This run uses the ASAP7 PDK with modified .lib files. The gates' delay, capacitance and power values were changed, so the results differ from those of the original ASAP7. The other PDK files (.lef, .gds, wire RC) are unchanged.

[src/rtl/operand_fetch_if.sv]
// Handshake and bus bundle between the operand fetch sequencer and its host/consumers.
// master = the sequencer (drives reads and beat sideband), slave = host and downstream.
interface operand_fetch_if;
  logic        start;
  logic        is_int4;
  logic        hold;
  logic        rd_en;
  logic [6:0]  addr_a;
  logic [10:0] addr_b;
  logic        beat_valid;
  logic        beat_first;
  logic        beat_last;
  logic [1:0]  beat_tile;
  logic [5:0]  beat_col;
  logic        busy;
  logic        done;

  modport master (
    input  start, is_int4, hold,
    output rd_en, addr_a, addr_b, beat_valid, beat_first, beat_last,
           beat_tile, beat_col, busy, done
  );

  modport slave (
    output start, is_int4, hold,
    input  rd_en, addr_a, addr_b, beat_valid, beat_first, beat_last,
           beat_tile, beat_col, busy, done
  );
endinterface

[src/rtl/operand_fetch_sequencer.sv]
// Read-side sequencer for the A/B operand SRAMs: walks k, then B column, then A row-tile,
// and delivers a beat-aligned sideband SRAM_LAT cycles after each read.
//
// state | meaning
// IDLE  | waiting for start; accepting start also issues the first read
// ISSUE | one read per cycle while hold=0
// DRAIN | all reads issued, waiting for the final beat to emerge
// DONE  | one-cycle done pulse, busy low
module operand_fetch_sequencer #(
  parameter int SRAM_LAT = 1,
  parameter int N_TILES  = 4,
  parameter int N_COLS   = 64,
  parameter int K_STRIDE = 2
) (
  input  logic             clk,
  input  logic             rst_n,
  operand_fetch_if.master  bus
);

  localparam int KW = (K_STRIDE > 1) ? $clog2(K_STRIDE) : 1;
  localparam logic [1:0]    TILE_LAST = 2'(N_TILES - 1);
  localparam logic [5:0]    COL_LAST  = 6'(N_COLS - 1);
  localparam logic [KW-1:0] K_MAX8    = KW'(K_STRIDE - 1);

  typedef enum logic [1:0] {S_IDLE, S_ISSUE, S_DRAIN, S_DONE} state_t;

  typedef struct packed {
    logic       valid;
    logic       first;
    logic       last;
    logic [1:0] tile;
    logic [5:0] col;
  } beat_t;

  state_t         state_q;
  logic [KW-1:0]  k_q, kmax_q;
  logic [5:0]     col_q;
  logic [1:0]     tile_q;
  logic [6:0]     addr_a_q;
  logic [10:0]    addr_b_q;
  logic           busy_q, done_q;
  beat_t          issue_q;
  beat_t          pipe_q [SRAM_LAT];

  logic [KW-1:0]  k_cur, kmax_cur, k_d;
  logic [5:0]     col_cur, col_d;
  logic [1:0]     tile_cur, tile_d;
  logic [6:0]     addr_a_d;
  logic [10:0]    addr_b_d;
  logic           do_issue, k_last, col_last, tile_last, is_final;
  beat_t          beat_d, beat_out;
  logic           last_emerged;

  // In IDLE the counters are viewed as cleared so the accepting edge issues read 0.
  always_comb begin
    k_cur    = k_q;
    kmax_cur = kmax_q;
    col_cur  = col_q;
    tile_cur = tile_q;
    do_issue = 1'b0;
    case (state_q)
      S_IDLE: begin
        k_cur    = '0;
        col_cur  = '0;
        tile_cur = '0;
        kmax_cur = bus.is_int4 ? '0 : K_MAX8;
        do_issue = bus.start;
      end
      S_ISSUE: do_issue = !bus.hold;
      default: ;
    endcase

    k_last    = (k_cur == kmax_cur);
    col_last  = (col_cur == COL_LAST);
    tile_last = (tile_cur == TILE_LAST);
    is_final  = k_last && col_last && tile_last;

    k_d    = k_last ? '0 : k_cur + 1'b1;
    col_d  = k_last ? (col_last ? '0 : col_cur + 6'd1) : col_cur;
    tile_d = (k_last && col_last) ? tile_cur + 2'd1 : tile_cur;

    addr_a_d = 7'(tile_cur) * 7'(K_STRIDE) + 7'(k_cur);
    addr_b_d = 11'(col_cur) * 11'(K_STRIDE) + 11'(k_cur);

    beat_d = '0;
    if (do_issue) begin
      beat_d.valid = 1'b1;
      beat_d.first = (k_cur == '0);
      beat_d.last  = k_last;
      beat_d.tile  = tile_cur;
      beat_d.col   = col_cur;
    end
  end

  assign beat_out     = pipe_q[SRAM_LAT-1];
  assign last_emerged = beat_out.valid && beat_out.last &&
                        (beat_out.tile == TILE_LAST) && (beat_out.col == COL_LAST);

  always_ff @(posedge clk or negedge rst_n) begin
    if (!rst_n) begin
      state_q  <= S_IDLE;
      k_q      <= '0;
      kmax_q   <= '0;
      col_q    <= '0;
      tile_q   <= '0;
      addr_a_q <= '0;
      addr_b_q <= '0;
      busy_q   <= 1'b0;
      done_q   <= 1'b0;
      issue_q  <= '0;
      for (int i = 0; i < SRAM_LAT; i++) pipe_q[i] <= '0;
    end else begin
      // The pipe shifts unconditionally so hold never stalls reads already in flight.
      issue_q   <= beat_d;
      pipe_q[0] <= issue_q;
      for (int i = 1; i < SRAM_LAT; i++) pipe_q[i] <= pipe_q[i-1];

      if (do_issue) begin
        addr_a_q <= addr_a_d;
        addr_b_q <= addr_b_d;
        k_q      <= k_d;
        col_q    <= col_d;
        tile_q   <= tile_d;
      end

      done_q <= 1'b0;
      case (state_q)
        S_IDLE: begin
          if (bus.start) begin
            state_q <= is_final ? S_DRAIN : S_ISSUE;
            kmax_q  <= kmax_cur;
            busy_q  <= 1'b1;
          end
        end
        S_ISSUE: begin
          if (do_issue && is_final) state_q <= S_DRAIN;
        end
        S_DRAIN: begin
          if (last_emerged) begin
            state_q <= S_DONE;
            done_q  <= 1'b1;
            busy_q  <= 1'b0;
          end
        end
        default: state_q <= S_IDLE;
      endcase
    end
  end

  assign bus.rd_en      = issue_q.valid;
  assign bus.addr_a     = addr_a_q;
  assign bus.addr_b     = addr_b_q;
  assign bus.beat_valid = beat_out.valid;
  assign bus.beat_first = beat_out.first;
  assign bus.beat_last  = beat_out.last;
  assign bus.beat_tile  = beat_out.tile;
  assign bus.beat_col   = beat_out.col;
  assign bus.busy       = busy_q;
  assign bus.done       = done_q;

endmodule

[src/flat_wrapper.sv]
// flat-port wrapper written by rule: the top's interface ports become plain ports
module operand_fetch_sequencer_flat 
#(
  parameter int SRAM_LAT = 1,
  parameter int N_TILES  = 4,
  parameter int N_COLS   = 64,
  parameter int K_STRIDE = 2
)
  (clk, rst_n, bus_start, bus_is_int4, bus_hold, bus_rd_en, bus_addr_a, bus_addr_b, bus_beat_valid, bus_beat_first, bus_beat_last, bus_beat_tile, bus_beat_col, bus_busy, bus_done);
  operand_fetch_if bus_i ();
  input  logic clk;
  input  logic rst_n;
  input wire logic [$bits(bus_i.start)-1:0] bus_start;
  input wire logic [$bits(bus_i.is_int4)-1:0] bus_is_int4;
  input wire logic [$bits(bus_i.hold)-1:0] bus_hold;
  output wire logic [$bits(bus_i.rd_en)-1:0] bus_rd_en;
  output wire logic [$bits(bus_i.addr_a)-1:0] bus_addr_a;
  output wire logic [$bits(bus_i.addr_b)-1:0] bus_addr_b;
  output wire logic [$bits(bus_i.beat_valid)-1:0] bus_beat_valid;
  output wire logic [$bits(bus_i.beat_first)-1:0] bus_beat_first;
  output wire logic [$bits(bus_i.beat_last)-1:0] bus_beat_last;
  output wire logic [$bits(bus_i.beat_tile)-1:0] bus_beat_tile;
  output wire logic [$bits(bus_i.beat_col)-1:0] bus_beat_col;
  output wire logic [$bits(bus_i.busy)-1:0] bus_busy;
  output wire logic [$bits(bus_i.done)-1:0] bus_done;
  assign bus_i.start = bus_start;
  assign bus_i.is_int4 = bus_is_int4;
  assign bus_i.hold = bus_hold;
  assign bus_rd_en = bus_i.rd_en;
  assign bus_addr_a = bus_i.addr_a;
  assign bus_addr_b = bus_i.addr_b;
  assign bus_beat_valid = bus_i.beat_valid;
  assign bus_beat_first = bus_i.beat_first;
  assign bus_beat_last = bus_i.beat_last;
  assign bus_beat_tile = bus_i.beat_tile;
  assign bus_beat_col = bus_i.beat_col;
  assign bus_busy = bus_i.busy;
  assign bus_done = bus_i.done;
  operand_fetch_sequencer #(.SRAM_LAT(SRAM_LAT), .N_TILES(N_TILES), .N_COLS(N_COLS), .K_STRIDE(K_STRIDE)) u_core (.clk(clk), .rst_n(rst_n), .bus(bus_i));
endmodule
[config.mk]
export PLATFORM = asap7
export DESIGN_NAME = operand_fetch_sequencer_flat
export DESIGN_NICKNAME = d
export VERILOG_FILES = /design/src/rtl/operand_fetch_if.sv /design/src/rtl/operand_fetch_sequencer.sv /design/src/flat_wrapper.sv
export SDC_FILE = /design/constraint.sdc
export NUM_CORES = 1
export LEC_CHECK = 0
export ABC_CLOCK_PERIOD_IN_PS = 770
export BUFFER_PORTS_ARGS = -buffer_cell BUFx2_ASAP7_75t_R
export CAP_MARGIN = 10
export CORE_ASPECT_RATIO = 1.5
export CORE_MARGIN = 1
export CORE_UTILIZATION = 41
export CORNER = TC
export DETAILED_ROUTE_END_ITERATION = 10
export GPL_TIMING_DRIVEN = 0
export MAX_ROUTING_LAYER = M5
export SYNTH_ARGS = -nofsm -noshare
export SYNTH_HDL_FRONTEND = slang
export SYNTH_SLANG_ARGS = --single-unit
export TC_NLDM_LIB_FILES = /design/modified/asap7sc7p5t_AO_RVT_TT_nldm_211120.lib /design/modified/asap7sc7p5t_INVBUF_RVT_TT_nldm_220122.lib /design/modified/asap7sc7p5t_OA_RVT_TT_nldm_211120.lib /design/modified/asap7sc7p5t_SIMPLE_RVT_TT_nldm_211120.lib /design/modified/asap7sc7p5t_SEQ_RVT_TT_nldm_220123.lib
[constraint.sdc]
# times in ps, capacitances in fF
create_clock -name clk -period 770 [get_ports clk]
set_input_delay 77 -clock clk [delete_from_list [all_inputs] [get_ports clk]]
set_output_delay 77 -clock clk [all_outputs]
set_load 3 [all_outputs]
[asap7_excerpts/config.mk]
# Some lines of asap7/config.mk
# A value set with ?= is a default, which the design's own settings replace.
export DONT_USE_CELLS          = *x1p*_ASAP7* *xp*_ASAP7*
export DONT_USE_CELLS          += SDF* ICG*
export PLACE_DENSITY ?= 0.60
export MIN_ROUTING_LAYER       ?= M2
export MIN_CLK_ROUTING_LAYER   ?= M4
export MAX_ROUTING_LAYER       ?= M7
[asap7_excerpts/tech.lef]
# Some lines of asap7/lef/asap7_tech_1x_201209.lef
LAYER M1
  TYPE ROUTING ;
  DIRECTION VERTICAL ;
  PITCH 0.036 ;
  WIDTH 0.018 ;
END M1
LAYER M2
  TYPE ROUTING ;
  DIRECTION HORIZONTAL ;
  WIDTH 0.018 ;
  PITCH 0.045 0.036 ;
END M2
LAYER M3
  TYPE ROUTING ;
  DIRECTION VERTICAL ;
  PITCH 0.036 ;
  WIDTH 0.018 ;
END M3
LAYER M4
  TYPE ROUTING ;
  DIRECTION HORIZONTAL ;
  PITCH 0.048 ;
  WIDTH 0.024 ;
END M4
LAYER M5
  TYPE ROUTING ;
  DIRECTION VERTICAL ;
  PITCH 0.048 ;
  WIDTH 0.024 ;
END M5
LAYER M6
  TYPE ROUTING ;
  DIRECTION HORIZONTAL ;
  PITCH 0.064 ;
  WIDTH 0.032 ;
END M6
LAYER M7
  TYPE ROUTING ;
  DIRECTION VERTICAL ;
  PITCH 0.064 ;
  WIDTH 0.032 ;
  TYPE ROUTING ;
  DIRECTION VERTICAL ;
END M7
# Some lines of asap7/lef/asap7sc7p5t_28_R_1x_220121a.lef
SITE asap7sc7p5t
  CLASS CORE ;
  SIZE 0.054 BY 0.270 ;
END asap7sc7p5t
[asap7_excerpts/setRC.tcl]
# Some lines of asap7/setRC.tcl
# kohm/um and fF/um, for estimates until the routed wires are extracted.
set_layer_rc -layer M2 -resistance 4.62311E-02 -capacitance 1.84542E-01
set_layer_rc -layer M3 -resistance 3.63251E-02 -capacitance 1.53955E-01
set_layer_rc -layer M4 -resistance 2.03083E-02 -capacitance 1.89434E-01
set_layer_rc -layer M5 -resistance 1.93005E-02 -capacitance 1.71593E-01
set_layer_rc -layer M6 -resistance 1.18619E-02 -capacitance 1.76146E-01
set_layer_rc -layer M7 -resistance 1.25311E-02 -capacitance 1.47030E-01
set_wire_rc -signal -resistance 3.23151E-02 -capacitance 1.73323E-01
set_wire_rc -clock -resistance 5.13971E-02 -capacitance 1.44549E-01
[asap7_excerpts/modified/cells.lib]
/* Modified .lib (not the original ASAP7 values) */
/* Excerpt of the modified library that the flow read. Cells: for some kinds of gate, the type with
   the most total area after synthesis (run 1). It also covers part of the worst setup path after
   layout (run 1). Some of that path's arcs have their delay table, with only the index points near
   the path's slews and loads. Further tables are examples, with their first few index points only.
   All files have the units and conditions of the first. Everything else is left out. */
/* /design/modified/asap7sc7p5t_AO_RVT_TT_nldm_211120.lib (modified) */
library (asap7sc7p5t_AO_RVT_TT_nldm_211120) {
  delay_model : table_lookup;
  capacitive_load_unit (1,ff);
  leakage_power_unit : "1pW";
  time_unit : "1ps";
  voltage_unit : "1V";
  nom_voltage : 0.7;
  lu_table_template (delay_template_7x7_x1) {
    variable_1 : input_net_transition;
    variable_2 : total_output_net_capacitance;
  }
  power_lut_template (power_template_7x7_x1) {
    variable_1 : input_transition_time;
    variable_2 : total_output_net_capacitance;
  }
  cell (AO21x1_ASAP7_75t_R) {
    area : 0.08748;
    leakage_power () {
      value : 71.5865;
    }
    pin (Y) {
      direction : output;
      function : "(A1 * A2) + (B)";
      max_capacitance : 46.08;
      timing () {
        related_pin : "A1";
        timing_sense : positive_unate;
        timing_type : combinational;
        cell_rise (delay_template_7x7_x1) {
          index_1 ("5, 10, 20");
          index_2 ("0.72, 1.44, 2.88");
          values ( \
            "17.5016, 20.9368, 27.1787", \
            "18.6646, 22.098, 28.3343", \
            "20.8007, 24.2378, 30.4868" \
          );
        }
      }
      internal_power () {
        related_pin : "B";
        when : "(!A1 * !A2)";
        rise_power (power_template_7x7_x1) {
          index_1 ("5, 10");
          index_2 ("0.72, 1.44");
          values ( \
            "0.0980398, 0.101972", \
            "0.0940046, 0.0977149" \
          );
        }
      }
    }
    pin (A1) {
      direction : input;
      capacitance : 0.517103;
      rise_capacitance : 0.517103;
      fall_capacitance : 0.509155;
    }
    pin (A2) {
      direction : input;
      capacitance : 0.530119;
      rise_capacitance : 0.530119;
      fall_capacitance : 0.529737;
    }
    pin (B) {
      direction : input;
      capacitance : 0.530785;
      rise_capacitance : 0.524994;
      fall_capacitance : 0.530785;
    }
  }
}
/* /design/modified/asap7sc7p5t_INVBUF_RVT_TT_nldm_220122.lib (modified) */
library (asap7sc7p5t_INVBUF_RVT_TT_nldm_211120) {
  lu_table_template (delay_template_7x7_x1) {
    variable_1 : input_net_transition;
    variable_2 : total_output_net_capacitance;
  }
  power_lut_template (power_template_7x7_x1) {
    variable_1 : input_transition_time;
    variable_2 : total_output_net_capacitance;
  }
  cell (BUFx2_ASAP7_75t_R) {
    area : 0.0729;
    leakage_power () {
      value : 83.2199;
    }
    pin (Y) {
      direction : output;
      function : "A";
      max_capacitance : 92.16;
      timing () {
        related_pin : "A";
        timing_sense : positive_unate;
        timing_type : combinational;
        cell_rise (delay_template_7x7_x1) {
          index_1 ("5, 10, 20, 40");
          index_2 ("1.44, 2.88, 5.76");
          values ( \
            "24.5089, 29.3074, 37.9543", \
            "27.0816, 31.7793, 40.5847", \
            "31.757, 36.4864, 45.0952", \
            "39.5096, 44.3872, 53.0857" \
          );
        }
      }
    }
    pin (A) {
      direction : input;
      capacitance : 0.496879;
      rise_capacitance : 0.496879;
      fall_capacitance : 0.496834;
    }
  }
  cell (INVx1_ASAP7_75t_R) {
    area : 0.04374;
    leakage_power () {
      value : 37.8575;
    }
    pin (Y) {
      direction : output;
      function : "!A";
      max_capacitance : 46.08;
      timing () {
        related_pin : "A";
        timing_sense : negative_unate;
        timing_type : combinational;
        cell_rise (delay_template_7x7_x1) {
          index_1 ("10, 20, 40, 80");
          index_2 ("0.72, 1.44");
          values ( \
            "12.7011, 16.9592", \
            "16.9261, 22.2922", \
            "22.9073, 30.22", \
            "30.7823, 41.06" \
          );
        }
      }
      internal_power () {
        related_pin : "A";
        rise_power (power_template_7x7_x1) {
          index_1 ("5, 10");
          index_2 ("0.72, 1.44");
          values ( \
            "0.0778086, 0.0798445", \
            "0.0743917, 0.0763123" \
          );
        }
      }
    }
    pin (A) {
      direction : input;
      capacitance : 0.644725;
      rise_capacitance : 0.644725;
      fall_capacitance : 0.644433;
    }
  }
}
/* /design/modified/asap7sc7p5t_OA_RVT_TT_nldm_211120.lib (modified) */
library (asap7sc7p5t_OA_RVT_TT_nldm_211120) {
  lu_table_template (delay_template_7x7_x1) {
    variable_1 : input_net_transition;
    variable_2 : total_output_net_capacitance;
  }
  cell (OA211x2_ASAP7_75t_R) {
    area : 0.11664;
    leakage_power () {
      value : 85.5608;
    }
    pin (Y) {
      direction : output;
      function : "(A1 * B * C) + (A2 * B * C)";
      max_capacitance : 92.16;
      timing () {
        related_pin : "A1";
        timing_sense : positive_unate;
        timing_type : combinational;
        cell_rise (delay_template_7x7_x1) {
          index_1 ("5, 10");
          index_2 ("1.44, 2.88");
          values ( \
            "22.6628, 26.2695", \
            "23.8766, 27.4878" \
          );
        }
      }
    }
    pin (A1) {
      direction : input;
      capacitance : 0.366069;
      rise_capacitance : 0.362342;
      fall_capacitance : 0.366069;
    }
    pin (A2) {
      direction : input;
      capacitance : 0.387681;
      rise_capacitance : 0.387488;
      fall_capacitance : 0.387681;
    }
    pin (B) {
      direction : input;
      capacitance : 0.295359;
      rise_capacitance : 0.295359;
      fall_capacitance : 0.290662;
    }
    pin (C) {
      direction : input;
      capacitance : 0.303341;
      rise_capacitance : 0.303341;
      fall_capacitance : 0.296892;
    }
  }
}
/* /design/modified/asap7sc7p5t_SIMPLE_RVT_TT_nldm_211120.lib (modified) */
library (asap7sc7p5t_SIMPLE_RVT_TT_nldm_211120) {
  lu_table_template (delay_template_7x7_x1) {
    variable_1 : input_net_transition;
    variable_2 : total_output_net_capacitance;
  }
  cell (AND3x1_ASAP7_75t_R) {
    area : 0.08748;
    leakage_power () {
      value : 101.768;
    }
    pin (Y) {
      direction : output;
      function : "(A * B * C)";
      max_capacitance : 46.08;
      timing () {
        related_pin : "A";
        timing_sense : positive_unate;
        timing_type : combinational;
        cell_rise (delay_template_7x7_x1) {
          index_1 ("5, 10, 20");
          index_2 ("0.72, 1.44");
          values ( \
            "24.0935, 28.2542", \
            "25.5189, 29.7316", \
            "28.6716, 32.7632" \
          );
        }
      }
    }
    pin (A) {
      direction : input;
      capacitance : 0.483599;
      rise_capacitance : 0.483064;
      fall_capacitance : 0.483599;
    }
    pin (B) {
      direction : input;
      capacitance : 0.453472;
      rise_capacitance : 0.453472;
      fall_capacitance : 0.443703;
    }
    pin (C) {
      direction : input;
      capacitance : 0.452878;
      rise_capacitance : 0.452878;
      fall_capacitance : 0.442207;
    }
  }
  cell (NAND2x1_ASAP7_75t_R) {
    area : 0.08748;
    leakage_power () {
      value : 59.3031;
    }
    pin (Y) {
      direction : output;
      function : "(!A) + (!B)";
      max_capacitance : 46.08;
      timing () {
        related_pin : "A";
        timing_sense : negative_unate;
        timing_type : combinational;
        cell_rise (delay_template_7x7_x1) {
          index_1 ("5, 10, 20");
          index_2 ("0.72, 1.44");
          values ( \
            "14.5279, 18.6778", \
            "16.9295, 21.2156", \
            "22.051, 26.2563" \
          );
        }
      }
    }
    pin (A) {
      direction : input;
      capacitance : 0.663423;
      rise_capacitance : 0.663423;
      fall_capacitance : 0.639161;
    }
    pin (B) {
      direction : input;
      capacitance : 0.663522;
      rise_capacitance : 0.662525;
      fall_capacitance : 0.663522;
    }
  }
  cell (NOR2x1_ASAP7_75t_R) {
    area : 0.08748;
    leakage_power () {
      value : 57.444;
    }
    pin (Y) {
      direction : output;
      function : "(!A * !B)";
      max_capacitance : 46.08;
      timing () {
        related_pin : "A";
        timing_sense : negative_unate;
        timing_type : combinational;
        cell_rise (delay_template_7x7_x1) {
          index_1 ("5, 10, 20");
          index_2 ("0.72, 1.44, 2.88");
          values ( \
            "8.73638, 11.3774, 16.5801", \
            "10.1517, 12.8136, 18.0434", \
            "12.3989, 15.3609, 20.6188" \
          );
        }
      }
    }
    pin (A) {
      direction : input;
      capacitance : 0.931265;
      rise_capacitance : 0.896281;
      fall_capacitance : 0.931265;
    }
    pin (B) {
      direction : input;
      capacitance : 0.945977;
      rise_capacitance : 0.945977;
      fall_capacitance : 0.94368;
    }
  }
  cell (OR5x1_ASAP7_75t_R) {
    area : 0.11664;
    leakage_power () {
      value : 72.2128;
    }
    pin (Y) {
      direction : output;
      function : "(A) + (B) + (C) + (D) + (E)";
      max_capacitance : 46.08;
      timing () {
        related_pin : "A";
        timing_sense : positive_unate;
        timing_type : combinational;
        cell_rise (delay_template_7x7_x1) {
          index_1 ("5, 10");
          index_2 ("0.72, 1.44");
          values ( \
            "13.5639, 16.218", \
            "14.9838, 17.6169" \
          );
        }
      }
    }
    pin (A) {
      direction : input;
      capacitance : 0.475328;
      rise_capacitance : 0.475328;
      fall_capacitance : 0.474073;
    }
    pin (B) {
      direction : input;
      capacitance : 0.432094;
      rise_capacitance : 0.421504;
      fall_capacitance : 0.432094;
    }
    pin (C) {
      direction : input;
      capacitance : 0.430566;
      rise_capacitance : 0.419672;
      fall_capacitance : 0.430566;
    }
    pin (D) {
      direction : input;
      capacitance : 0.431145;
      rise_capacitance : 0.420478;
      fall_capacitance : 0.431145;
    }
    pin (E) {
      direction : input;
      capacitance : 0.465468;
      rise_capacitance : 0.454028;
      fall_capacitance : 0.465468;
    }
  }
  cell (TIEHIx1_ASAP7_75t_R) {
    area : 0.04374;
    leakage_power () {
      value : 0.675161;
    }
    pin (H) {
      direction : output;
      function : "1";
    }
  }
  cell (XNOR2x2_ASAP7_75t_R) {
    area : 0.16038;
    leakage_power () {
      value : 144.288;
    }
    pin (Y) {
      direction : output;
      function : "(A * B) + (!A * !B)";
      max_capacitance : 92.16;
      timing () {
        related_pin : "A";
        timing_sense : positive_unate;
        timing_type : combinational;
        when : "B";
        cell_rise (delay_template_7x7_x1) {
          index_1 ("5, 10");
          index_2 ("1.44, 2.88, 5.76");
          values ( \
            "18.3222, 21.4143, 26.7245", \
            "19.2882, 22.3799, 27.6912" \
          );
        }
      }
    }
    pin (A) {
      direction : input;
      capacitance : 0.885116;
      rise_capacitance : 0.881238;
      fall_capacitance : 0.885116;
    }
    pin (B) {
      direction : input;
      capacitance : 0.855717;
      rise_capacitance : 0.855717;
      fall_capacitance : 0.760551;
    }
  }
}
/* /design/modified/asap7sc7p5t_SEQ_RVT_TT_nldm_220123.lib (modified) */
library (asap7sc7p5t_SEQ_RVT_TT_nldm_220123) {
  lu_table_template (delay_template_7x7) {
    variable_1 : input_net_transition;
    variable_2 : total_output_net_capacitance;
  }
  power_lut_template (passive_power_template_7x1) {
    variable_1 : input_transition_time;
  }
  cell (DFFASRHQNx1_ASAP7_75t_R) {
    area : 0.37908;
    leakage_power () {
      value : 297.212;
    }
    pin (QN) {
      direction : output;
      function : "IQN";
      max_capacitance : 46.08;
      timing () {
        related_pin : "CLK";
        timing_sense : non_unate;
        timing_type : rising_edge;
        cell_fall (delay_template_7x7) {
          index_1 ("40, 80");
          index_2 ("1.44, 2.88");
          values ( \
            "65.4378, 74.0752", \
            "73.2451, 81.885" \
          );
        }
      }
    }
    pin (CLK) {
      direction : input;
      capacitance : 0.41198;
      rise_capacitance : 0.41198;
      fall_capacitance : 0.410375;
      internal_power () {
        when : "(!D * !RESETN * !SETN * !QN)";
        rise_power (passive_power_template_7x1) {
          index_1 ("5, 10, 20");
          values ( \
            "0.218951, 0.216569, 0.212567" \
          );
        }
      }
    }
    pin (D) {
      direction : input;
      capacitance : 0.499894;
      rise_capacitance : 0.499894;
      fall_capacitance : 0.497292;
    }
    pin (RESETN) {
      direction : input;
      capacitance : 0.658413;
      rise_capacitance : 0.658413;
      fall_capacitance : 0.656218;
    }
    pin (SETN) {
      direction : input;
      capacitance : 0.960711;
      rise_capacitance : 0.958744;
      fall_capacitance : 0.960711;
    }
    ff (IQN,IQNN) {
      clear : "!SETN";
      clocked_on : "CLK";
      next_state : "!D";
      preset : "!RESETN";
    }
  }
}
# results with the modified .lib
### After elaboration in Yosys (flattened, before gate mapping)

Cells that the tools add are included.
Widths: inputs -> output; s select.

| storage, ports and cells | value |
|---|---|
| output and inout port bits | 32 |
| memories kept | 0 |
| logic and storage cells | 68 |
| memory bits (writable) | 0 |
| bits of input ports | 5 |
| bits in latches | 0 |
| register bits after elaboration | 54 |
| bits in read-only memories | 0 |

| operators by class | value |
|---|---|
| shift operators | 0 |
| muxes and demuxes | 21 |
| bitwise logic cells | 1 |
| multipliers | 0 |
| add/sub/neg operators | 5 |
| $lt $le $gt $ge | 0 |
| divide/modulo/power cells | 0 |
| equality and inequality tests | 10 |
| reduce and logical (&&, ||, !) cells | 12 |

Operator list:

| kind | count |
|---|---|
| $mux 6 | 3 |
| $eq 6x6->1 const B | 2 |
| $mux 2 | 6 |
| $mux 11 | 1 |
| $add 7x1->8 | 1 |
| $mux 1 | 8 |
| $add 6x1->6 const B | 1 |
| $eq 2x2->1 const B | 3 |
| $logic_and 1x1->1 | 6 |
| $pmux 2 s3 | 1 |
| $reduce_and 3->1 | 2 |
| $add 3x1->4 | 1 |
| $ne 2x1->1 const B | 2 |
| $pmux 1 s2 | 2 |
| $add 2x1->2 const B | 1 |
| $eq 2x1->1 const B | 1 |
| $logic_not 2->1 | 1 |
| $ne 2x2->1 const B | 1 |
| $reduce_and 2->1 | 1 |
| $reduce_bool 2->1 | 1 |
| $add 1x1->1 const B | 1 |
| $eq 1x1->1 | 1 |
| $logic_not 1->1 | 1 |
| $not 1->1 | 1 |

### Logic depth before layout (Yosys ltp)

Gate-level depths: netlist (run 1).

| depth | value |
|---|---|
| word-level depth | 8 |
| depth in mapped cells | 7 |
| depth with buffers taken out | 5 |

### Least setup slack after synthesis (run 1)

Ideal clock, no wire load.

| timing path | value |
|---|---|
| path kind | reg-to-reg |
| from | register u_core.state_q[0] |
| to | register u_core.tile_q[0] |
| setup slack | 517.8 ps |
| arrival | 234.2 ps |
| setup time | 18.0 ps |
| data required time | 752.0 ps |
| stages on the path, launching flop included | 6 |
| cells stage by stage | DFFASRHQNx1 > BUFx3 > NAND2x1 > AO21x1 > AND5x1 > AO21x1 |

| between the ends | value |
|---|---|
| word-level cells in the longest chain between the ends | 5 |
| elaborated cells between the ends (all ways) | 12 |
| those cells by class | 1 x add/sub; 3 x eq/ne; 6 x mux; 2 x reduce/logical |

Ends and longest elaborated chain:

| element | RTL line | text |
|---|---|---|
| start, declared | operand_fetch_sequencer.sv:35 | `state_t state_q;` |
| start signal, assigned | operand_fetch_sequencer.sv:130 | `state_q <= is_final ? S_DRAIN : S_ISSUE;` |
| $logic_not 2->1 | operand_fetch_sequencer.sv:61 | `case (state_q)` |
| $mux 6 or $mux 1 (tied branches) | operand_fetch_sequencer.sv:61 |  |
| $eq 6x6->1 or $eq 1x1->1 (tied branches) | operand_fetch_sequencer.sv:74, operand_fetch_sequencer.sv:73 |  |
| $logic_and 1x1->1 | operand_fetch_sequencer.sv:80 | `tile_d = (k_last && col_last) ? tile_cur + 2'd1 : tile_cur;` |
| $mux 2 | operand_fetch_sequencer.sv:80 |  |
| end signal, assigned | operand_fetch_sequencer.sv:123 | `tile_q <= tile_d;` |
| end, declared | operand_fetch_sequencer.sv:38 | `logic [1:0] tile_q;` |

Several ways; a longest one is shown, not always the timed one.
A chain may end at the register's enable or synchronous reset.

### The excerpt's cells in the synthesized netlist (run 1)

Cells by type:

| cell type | count | total area (sq um) |
|---|---|---|
| DFFASRHQNx1 | 45 | 17.059 |
| INVx1 | 41 | 1.793 |
| AO21x1 | 15 | 1.312 |
| BUFx2 | 18 | 1.312 |
| AND3x1 | 11 | 0.962 |
| NOR2x1 | 8 | 0.700 |
| OA211x2 | 4 | 0.467 |
| OR5x1 | 4 | 0.467 |
| XNOR2x2 | 2 | 0.321 |
| NAND2x1 | 3 | 0.262 |
| TIEHIx1 | 1 | 0.044 |
| other types (20) | 43 | 4.709 |
| all cells | 195 | 29.408 |

### Cell delays on the worst setup path of the routed design (run 1)

Extracted parasitics: loads include the wires, and delays are computed at the effective capacitance, not at the whole load.

| start of the path | value |
|---|---|
| path kind | reg-to-output |
| clock arrival at the launching flip-flop | 78.9 ps |

Arcs:

| cell type | timing arc | edges | wire delay to the input (ps) | slew at the input (ps) | fanout | load capacitance (fF) | cell delay (ps) |
|---|---|---|---|---|---|---|---|
| DFFASRHQNx1 | CLK->QN | rise->fall | 0.0 | 50.3 | 2 | 1.93 | 70.3 |
| INVx1 | A->Y | fall->rise | 0.1 | 30.4 | 2 | 1.04 | 22.9 |
| BUFx2 | A->Y | rise->rise | 0.0 | 25.4 | 1 | 0.51 | 30.8 |
| BUFx2 | A->Y | rise->rise | 0.0 | 10.3 | 1 | 3.14 | 32.6 |

| end of the path | value |
|---|---|
| arrival | 235.8 ps |
| data required time | 693.0 ps |
| setup slack | 457.2 ps |

# results with the modified .lib
==> out/qor.csv, run 1 <==
metric;value;unit
total core area;70.36;sq um
Ant. Diodes;0;
number of gates resized after CTS;0;
kind of start point of the critical path;flop;
library cell appearing most often on the critical path;BUFx2;
root buf cell;BUFx2;
setup slack after placement;462.9;ps
H-tree depth reported by CTS;2;
slowest stage cell on the critical path;DFFASRHQNx1;
reported net switching power;0.00005659;W
area share of the leading cell type in the synthesized netlist;0.5801;
CTS tree;done;
vertical die dimension;12.37;um
# DRC;0;
portion of the post-synthesis area used by sequential elements;0.5801;
drt first pass iters;2;
postcts setup bufs;0;
total number of vias;1836;
switching portion of total power;0.4142;
Cell Chain, Critical Path;INVx1 -> BUFx2 -> BUFx2;
hold slack;25.08;ps
RSZ-0062 raised after global routing;false;
Static Leakage;18.45;nW
max-capacitance violation count;0;
number of CTS-inserted buffers;5;
number of instances in the synthesized netlist;195;
fraction of layout instances using a drive strength above 1;0.2766;
number of distinct library cells after synthesis;31;
result of the run;finished clean;
top routing layer in use;M5;
final antenna-violating net count;0;
clock tree buffer depth;2;
area growth from synthesis to layout;24.39;%
type of destination of the critical path;output pin;
Post-synth top flop;DFFASRHQNx1;
routed length on M2;176;um
register bit count reported by yosys;45;
path class of the lowest-slack min-delay path;in -> reg;
critical path start-end classification;reg -> out;
global-route wire length before repair;829;um
CP max stage delay;70;ps
final setup vio count;0;
overall die width;8.915;um
Netlist Area Pre-Place;29.41;sq um
ports placed on the boundary;37;
top-count cell post-synth;DFFASRHQNx1;
total grt overflow;0;
proportion of register bits with asynchronous set or reset after synthesis;1.000;
final WL;498;um
final number of max-transition violations;0;
Critical Path RT;693;ps
share of the cycle needed by the critical path after routing;0.4063;
overall power of the completed layout;0.0001366;W
clock sink count;45;
critical path fanouts, max;2;
final hold violation count;0;
hold buffers post-CTS;0;
Die Outline Area;110.3;sq um
Port Buf Inserts;28;
drt via density;5.128;
proportion of power drawn by the clock network;0.203;
timing-limited maximum frequency;3.197;GHz
Cell Count, Final, Fillers Out;358;
average footprint of a synthesized cell;0.1508;sq um
sequential cell fraction of total power;0.443;
HPWL after DPL;380.2;um
final critical path time including I/O delays and setup;312.8;ps
number of nets in the finished design;286;
number of rows in the core area;38;
biggest area consumer among synthesized cells;DFFASRHQNx1;
synth cell count leaders;DFFASRHQNx1 (45), INVx1 (41), BUFx2 (18);
Post-Place Cells;350;
clock edge transition at the registers on the reported setup and hold paths;50;ps
critical path arrival;236;ps
maximum number of pins on one net before global-route repair;46;
slew at the pin closest to its max-slew limit;269.4;ps
Total Routing Usage GR;0.07947;
pwr/cell area;3734;nW/um^2
Syn. warnings;1;
total M4 wirelength after detailed routing;34;um
Max-Slew Margin vs Limit;0.1583;
Clk Latency, worst-skew pair;79;ps
top area cells in the synthesized netlist;DFFASRHQNx1 (58%), INVx1 (6.1%), AO21x1 (4.5%);
routed wl M3;266;um
WL per Instance;1.391;um
violation count after the first detailed-route iteration;66;
worst ir drop on vdd;0.8684;mV
clock tree skew after final layout;6.642;ps
final RePlAce weighted congestion;0.5209;
Initial Util;0.4179;
logic gate share of total power;0.354;
vias in the first global route;1861;
setup_tns;0;ps
filler cell count;398;
Power Internal;0.00008000;W
minimum setup slack in the final design;457.2;ps
[metrics by stage]
step           instance area, sq um  utilization
3_5_place_dp                  35.90       0.5102
3_3_place_gp                  35.90       0.5102
6_report                      36.58       0.5199
4_1_cts                       36.58       0.5199
5_1_grt                       36.58       0.5199
2_1_floorplan                 31.64            -
[final cells by class]
class | count | area (sq um) | share of cell area
plain buffers | 23 | 1.866 | 0.05102
flip-flops and latches | 45 | 17.06 | 0.4663
multi-input cells | 82 | 8.456 | 0.2312
clock buffers | 7 | 0.6124 | 0.01674
well taps | 76 | 2.216 | 0.06058
repair buffers | 28 | 2.041 | 0.05580
tie cells | 53 | 2.318 | 0.06337
inverters | 43 | 1.939 | 0.05301
clock inverters | 1 | 0.07290 | 0.001993
[logic make-up after synthesis]
family / count (synthesis) / share of synthesized area
xor+xnor: 3 / 0.01636
other cells: 2 / 0.002975
flops: 45 / 0.5801
buf+inv: 66 / 0.1294
simple gates: 46 / 0.1502
compound gates: 33 / 0.1210
[registers in the layout (all words and copies together) (netlist names)]
register,flops
u_core.kmax_q,1
u_core.bus.beat_col,6
u_core.col_q,6
u_core.state_q,2
u_core.bus.done,1
u_core.bus.beat_first,1
u_core.k_q,1
u_core.bus.addr_a,3
u_core.bus.addr_b,6
u_core.bus.rd_en,1
u_core.bus.beat_tile,2
u_core.issue_q,10
u_core.bus.busy,1
u_core.tile_q,2
u_core.bus.beat_last,1
u_core.bus.beat_valid,1
[layout by cell type (no fill, tap or decap), drive strengths merged, types with 5 or more instances in the layout]
master,count
TIELO,8
INV,44
DFFASRHQN,45
AND3,11
TIEHI,45
AND4,5
BUF,58
NOR2,8
AO21,15
[final timing paths]
path,start,endpoint,slack [ps],cells after the start
min in group asynchronous,rst_n,u_core.bus.addr_b[1],41,1
max reg2reg,u_core.state_q[0],u_core.tile_q[0],480,5
max in group asynchronous,rst_n,u_core.issue_q[8],665,1
min,bus_is_int4,u_core.kmax_q,25,3
max,u_core.bus.addr_a[0],bus_addr_b[0],457,3
min reg2reg,u_core.issue_q[0],u_core.bus.beat_col[0],42,1
[power groups by stage]
| stage | combinational, W | sequential [W] | clock (W) |
|---|---|---|---|
| 6_report | 0.0000483 | 0.0000605 | 0.0000278 |
| 5_1_grt | 0.0000512 | 0.0000613 | 0.0000308 |
| 3_3_place_gp | 0.0000481 | 0.0000621 | 0 |
| 4_1_cts | 0.0000486 | 0.0000606 | 0.0000290 |
| 2_1_floorplan | 0.0000376 | 0.0000611 | 0 |
| 3_5_place_dp | 0.0000486 | 0.0000622 | 0 |
[critical path, delay by kind of cell, from the launching register on]
family                 cells  cell delay [ps]
flip-flops                 1               70
buffers and inverters      3               86
[routing by layer]
layer  up-vias  GRT usage
M1         726          -
M2        1012     0.1173
M3          72     0.1326
M4          26    0.02120
M5           0    0.02544
M6           0          -
M7           -          -
Power figures use the tool's default switching activity.
==> run 2: changes to the inputs <==
Settings changed: ABC_CLOCK_PERIOD_IN_PS 770 to 256.
Clock period 770 ps to 256 ps, I/O delays scaled along.
# results with the modified .lib
==> run 2 against run 1 <==
Design area rose by 4.9%. Sequential cell count is the same. Sequential power grew to 3.0 times the previous value. Sequential share of layout area decreased by 2.2 points. Register-to-register slack worse by 480 ps. The run now ends with hold timing, setup timing unresolved. Core utilization increased by 2.5 points. Count of clock-buffer cells in the layout did not move. Worst setup slack got worse by 460 ps.
==> out/qor.csv, run 2 (synthesis gave the netlist of run 1 again) <==
metric;value;unit;change
path class of the lowest-slack min-delay path;in -> async;;
Cell Count, Final, Fillers Out;372;;+3.9%
hold slack;-9.874;ps;-34.95 ps
Biggest register;u_core.issue_q;;
pwr/cell area;10940;nW/um^2;+190%
Total Routing Usage GR;0.08085;;+0.001381
timing-limited maximum frequency;3.836;GHz;
H-tree depth reported by CTS;2;;unchanged
overall die width;8.915;um;unchanged
vertical die dimension;12.37;um;unchanged
# DRC;0;;unchanged
number of CTS-inserted buffers;5;;unchanged
type of destination of the critical path;flop;;
WL per Instance;1.366;um;-1.8%
kind of start point of the critical path;flop;;
Static Leakage;20.48;nW;+11%
minimum setup slack in the final design;-4.669;ps;-461.8 ps
share of the cycle needed by the critical path after routing;1.018;;
final number of max-transition violations;0;;unchanged
Register Area;17.06;sq um;unchanged
commonest cells after routing, fill and taps aside;BUFx2 (52), DFFASRHQNx1 (45), TIEHIx1 (45);;
result of the run;complete, but fails checks;;
Die Outline Area;110.3;sq um;unchanged
Cell Chain, Critical Path;BUFx6f -> BUFx6f -> AO211x2 -> NOR2x1 -> AND5x1 -> AO21x1;;
CP max stage delay;66;ps;-4 ps
Port Buf Inserts;28;;unchanged
final RePlAce weighted congestion;0.5209;;unchanged
critical path arrival;326;ps;+90 ps
critical path fanouts, max;7;;+5
Post-Place Cells;350;;unchanged
critical path start-end classification;reg -> reg;;
total number of vias;1904;;+3.7%
Critical Path RT;321;ps;-372 ps
area occupied by multi-input gates;8.588;sq um;+1.6%
drt via density;5.118;;-0.20%
setup_tns;-5.270;ps;-5.270 ps
vias in the first global route;1938;;+4.1%
ports placed on the boundary;37;;unchanged
Post-DP Area;35.90;sq um;unchanged
Clk Latency, worst-skew pair;79;ps;about the same
number of flip-flops in the largest register;10;;unchanged
worst ir drop on vdd;2.610;mV;+200%
maximum number of pins on one net before global-route repair;46;;unchanged
fraction of layout instances using a drive strength above 1;0.3243;;+0.04773
total grt overflow;0;;unchanged
drt first pass iters;2;;unchanged
clock edge transition at the registers on the reported setup and hold paths;51;ps;about the same
final critical path time including I/O delays and setup;260.7;ps;
slowest stage cell on the critical path;DFFASRHQNx1;;
final hold violation count;8;;+8
clock sink count;45;;unchanged
final antenna-violating net count;0;;unchanged
final WL;508;um;+2.0%
area growth from synthesis to layout;30.44;%;
Initial Util;0.4179;;unchanged
Max-Slew Margin vs Limit;0.1677;;+0.009470
clock tree buffer depth;2;;unchanged
HPWL after DPL;380.2;um;unchanged
violation count after the first detailed-route iteration;47;;-29%
CTS tree;done;;
Ant. Diodes;0;;unchanged
filler cell count;416;;+4.5%
total core area;70.36;sq um;unchanged
violated checks;hold timing, setup timing;;
fin util;0.5452;;+0.02528
clock tree skew after final layout;6.589;ps;-0.05294 ps
RSZ-0062 raised after global routing;true;;
slew at the pin closest to its max-slew limit;266.3;ps;-3.031 ps
library cell appearing most often on the critical path;BUFx6f;;
most frequent standard cell in the layout excluding fill and tap cells;BUFx2;;
area of all placed cells without fillers;38.36;sq um;+4.9%
max-capacitance violation count;0;;unchanged
global-route wire length before repair;846;um;+2.1%
number of nets in the finished design;300;;+4.9%
root buf cell;BUFx2;;
number of rows in the core area;38;;unchanged
final setup vio count;2;;+2
[run 2: power by group]
part | leakage (nW) | switching [W] | internal [W]
registers | 7.22 | 0.0000221 | 0.000160
clock network | 0.452 | 0.0000589 | 0.0000249
logic | 12.8 | 0.0000919 | 0.0000621
[run 2: layout make-up]
type	count	share of cell area
flip-flops and latches	45	0.4447
multi-input cells	82	0.2239
repair buffers	45	0.09388
tie cells	53	0.06043
well taps	76	0.05777
inverters	43	0.05093
plain buffers	20	0.05055
clock buffers	7	0.01596
clock inverters	1	0.001900
[run 2: timing repair]
item / CTS / global route
setup buffers: 10 / 3
gates resized for setup: 9 / 6
pin swaps: 2 / 7
hold buffers: 4 / 0
endpoints found under the setup margin: 20 / 17
endpoints found under the hold margin: 4 / 0
[run 2: per-stage QoR]
step / total power (W) / setup WS (ps)
6_report: 0.0004198 / -4.669
5_1_grt: 0.0004403 / -10.35
3_5_place_dp: 0.0003332 / -22.99
2_1_floorplan: 0.0002969 / 3.758
4_1_cts: 0.0004232 / -1.883
3_3_place_gp: 0.0003313 / -22.15
[run 2: per-layer routing]
layer | routed length, um | GRT usage
M4 | 35 | 0.02271
M7 | 0 | -
M6 | 0 | -
M5 | 19 | 0.02544
M2 | 173 | 0.1151
M3 | 279 | 0.1377
[run 2: worst paths after layout]
| kind | from | end | slack [ps] | cells past startpoint |
|---|---|---|---|---|
| max in group asynchronous | rst_n | u_core.col_q[0] | 203 | 1 |
| worst min-delay path | rst_n | u_core.bus.addr_b[1] | -10 | 1 |
| worst min register to register | u_core.issue_q[0] | u_core.bus.beat_col[0] | 43 | 1 |
| worst max register to register | u_core.state_q[1] | u_core.tile_q[0] | -5 | 6 |
| worst max-delay path | u_core.state_q[1] | u_core.tile_q[0] | -5 | 6 |
| min in group clk | bus_hold | u_core.tile_q[1] | 10 | 5 |
[run 2: critical path: cells and delay by family, from the launching register on]
| kind | cells | cell delay, ps |
|---|---|---|
| compound gates | 2 | 51 |
| buf+inv | 2 | 67 |
| flops | 1 | 66 |
| simple gates | 2 | 61 |
==> run 3: changes to the inputs <==
Settings changed: TNS_END_PERCENT set to 20.
# results with the modified .lib
==> run 3 against run 2 <==
Worst setup slack worse by 0.27 ps. Critical endpoint unchanged. The flow still finishes with violations (hold timing, setup timing). Sequential power barely moved. Critical path depth down 1. Largest cell class unchanged. Register-to-register slack barely moved. Combinational power about the same.
==> out/qor.csv, run 3 (synthesis gave the netlist of run 1 again) <==
metric;value;unit;change
setup slack after placement;-22.99;ps;unchanged
filler cell count;415;;-0.24%
setup_tns;-9.480;ps;-4.210 ps
final number of max-transition violations;0;;unchanged
# DRC;0;;unchanged
maximum number of pins on one net before global-route repair;46;;unchanged
type of destination of the critical path;flop;;
total grt overflow;0;;unchanged
Register Area;17.06;sq um;unchanged
final WL;509;um;+0.20%
startpoint of the lowest-slack register-to-register path;u_core.state_q[0];;
violation count after the first detailed-route iteration;52;;+11%
commonest cells after routing, fill and taps aside;BUFx2 (53), DFFASRHQNx1 (45), TIEHIx1 (45);;
number of rows in the core area;38;;unchanged
H-tree depth reported by CTS;2;;unchanged
global-route wire length before repair;846;um;unchanged
clock sink count;45;;unchanged
number of flip-flops in the largest register;10;;unchanged
overall die width;8.915;um;unchanged
critical path start-end classification;reg -> reg;;
Critical Path RT;321;ps;about the same
overall power of the completed layout;0.0004201;W;about the same
Clk Latency, worst-skew pair;79;ps;about the same
Initial Util;0.4179;;unchanged
drt via density;5.118;;unchanged
HPWL after DPL;380.2;um;unchanged
critical path fanouts, max;8;;+1
most frequent standard cell in the layout excluding fill and tap cells;BUFx2;;
clock tree buffer depth;2;;unchanged
Port Buf Inserts;28;;unchanged
WL per Instance;1.368;um;+0.20%
clock edge transition at the registers on the reported setup and hold paths;51;ps;about the same
slew at the pin closest to its max-slew limit;266.1;ps;-0.2231 ps
share of the cycle needed by the critical path after routing;1.019;;+0.001059
pwr/cell area;10960;nW/um^2;+0.10%
area occupied by multi-input gates;8.588;sq um;unchanged
vias in the first global route;1940;;+0.10%
setup slack of the worst register-to-register path;-5;ps;about the same
Biggest register;u_core.issue_q;;
launch point of the worst path;u_core.state_q[0];;
final antenna-violating net count;0;;unchanged
final setup vio count;5;;+3
drt first pass iters;2;;unchanged
hold slack;-10.02;ps;-0.1507 ps
Total Routing Usage GR;0.08085;;unchanged
RSZ-0062 raised after global routing;true;;
max-capacitance violation count;0;;unchanged
kind of start point of the critical path;flop;;
result of the run;complete, but fails checks;;
fraction of layout instances using a drive strength above 1;0.3243;;unchanged
number of nets in the finished design;300;;unchanged
CTS tree;done;;
path class of the lowest-slack min-delay path;in -> async;;
Max-Slew Margin vs Limit;0.1684;;+0.0006980
vertical die dimension;12.37;um;unchanged
timing-limited maximum frequency;3.832;GHz;-0.10%
Static Leakage;20.48;nW;about the same
clock tree skew after final layout;6.423;ps;-0.1668 ps
Reg2Reg Capture Point;u_core.tile_q[0];;
minimum setup slack in the final design;-4.940;ps;-0.2712 ps
final RePlAce weighted congestion;0.5209;;unchanged
Reg2Reg Depth;5;;-1
critical path arrival;326;ps;about the same
final critical path time including I/O delays and setup;260.9;ps;+0.2712 ps
Ant. Diodes;0;;unchanged
Die Outline Area;110.3;sq um;unchanged
violated checks;hold timing, setup timing;;
total core area;70.36;sq um;unchanged
number of CTS-inserted buffers;5;;unchanged
worst ir drop on vdd;2.608;mV;about the same
fin util;0.5450;;about the same
final hold violation count;7;;-1
area growth from synthesis to layout;30.39;%;about the same
root buf cell;BUFx2;;
total number of vias;1904;;unchanged
ports placed on the boundary;37;;unchanged
[run 3: cell count changes in the layout (fill, tap and decap cells not counted)]
cell   previous run  this run
BUFx3            12        11
BUFx2            52        53
[run 3: layout make-up]
cell class | instances | share of cell area
Buffer | 22 | 0.05475
Clock buffer | 7 | 0.01597
Clock inverter | 1 | 0.001901
Inverter | 43 | 0.05095
Multi-Input combinational cell | 82 | 0.2240
Sequential cell | 45 | 0.4449
Tap cell | 76 | 0.05779
Tie cell | 53 | 0.06046
Timing Repair Buffer | 43 | 0.08935
[run 3: worst max-delay path, cell delays in order (launching register included)]
cell and delay (ps):
DFFASRHQNx1 78, BUFx6f 43, NAND2x2 26, AO21x2 33, AND5x1 47, AO21x1 18
[run 3: stage by stage]
stage | cell area [sq um] | cells
floorplan | 31.64 | 246
global placement | 35.90 | 350
detailed placement | 35.90 | 350
CTS | 37.97 | 372
global route | 38.35 | 372
finish | 38.35 | 372
[run 3: report_power, final]
| part | total [W] | internal, W | switching, W |
|---|---|---|---|
| logic | 0.000155 | 0.0000621 | 0.0000924 |
| clock network | 0.0000836 | 0.0000249 | 0.0000587 |
| registers | 0.000182 | 0.000160 | 0.0000220 |
[run 3: timing repair]
action / in CTS / in global routing
gates resized for setup: 8 / 8
pin swaps: 2 / 6
setup endpoints to repair: 20 / 17
setup buffers: 10 / 1
cloned: 0 / 0
hold buffers: 4 / 0
hold endpoints to repair: 4 / 0
[run 3: how the worst max path moves through the flow]
stage | cells after the start | to
after floorplan | 5 | u_core.tile_q[0]
after global placement | 5 | u_core.tile_q[0]
after detailed placement | 5 | u_core.tile_q[0]
after CTS | 5 | u_core.tile_q[0]
after global routing | 6 | u_core.k_q
final | 5 | u_core.tile_q[0]
[run 3: layer usage]
layer	global-route usage	routed length, um	share of wire	up-vias
M7	-	0	0	-
M5	0.02544	19	0.037	0
M4	0.02271	36	0.071	26
M1	-	-	-	754
M2	0.1151	172	0.34	1054
M6	-	0	0	0
M3	0.1377	280	0.55	70
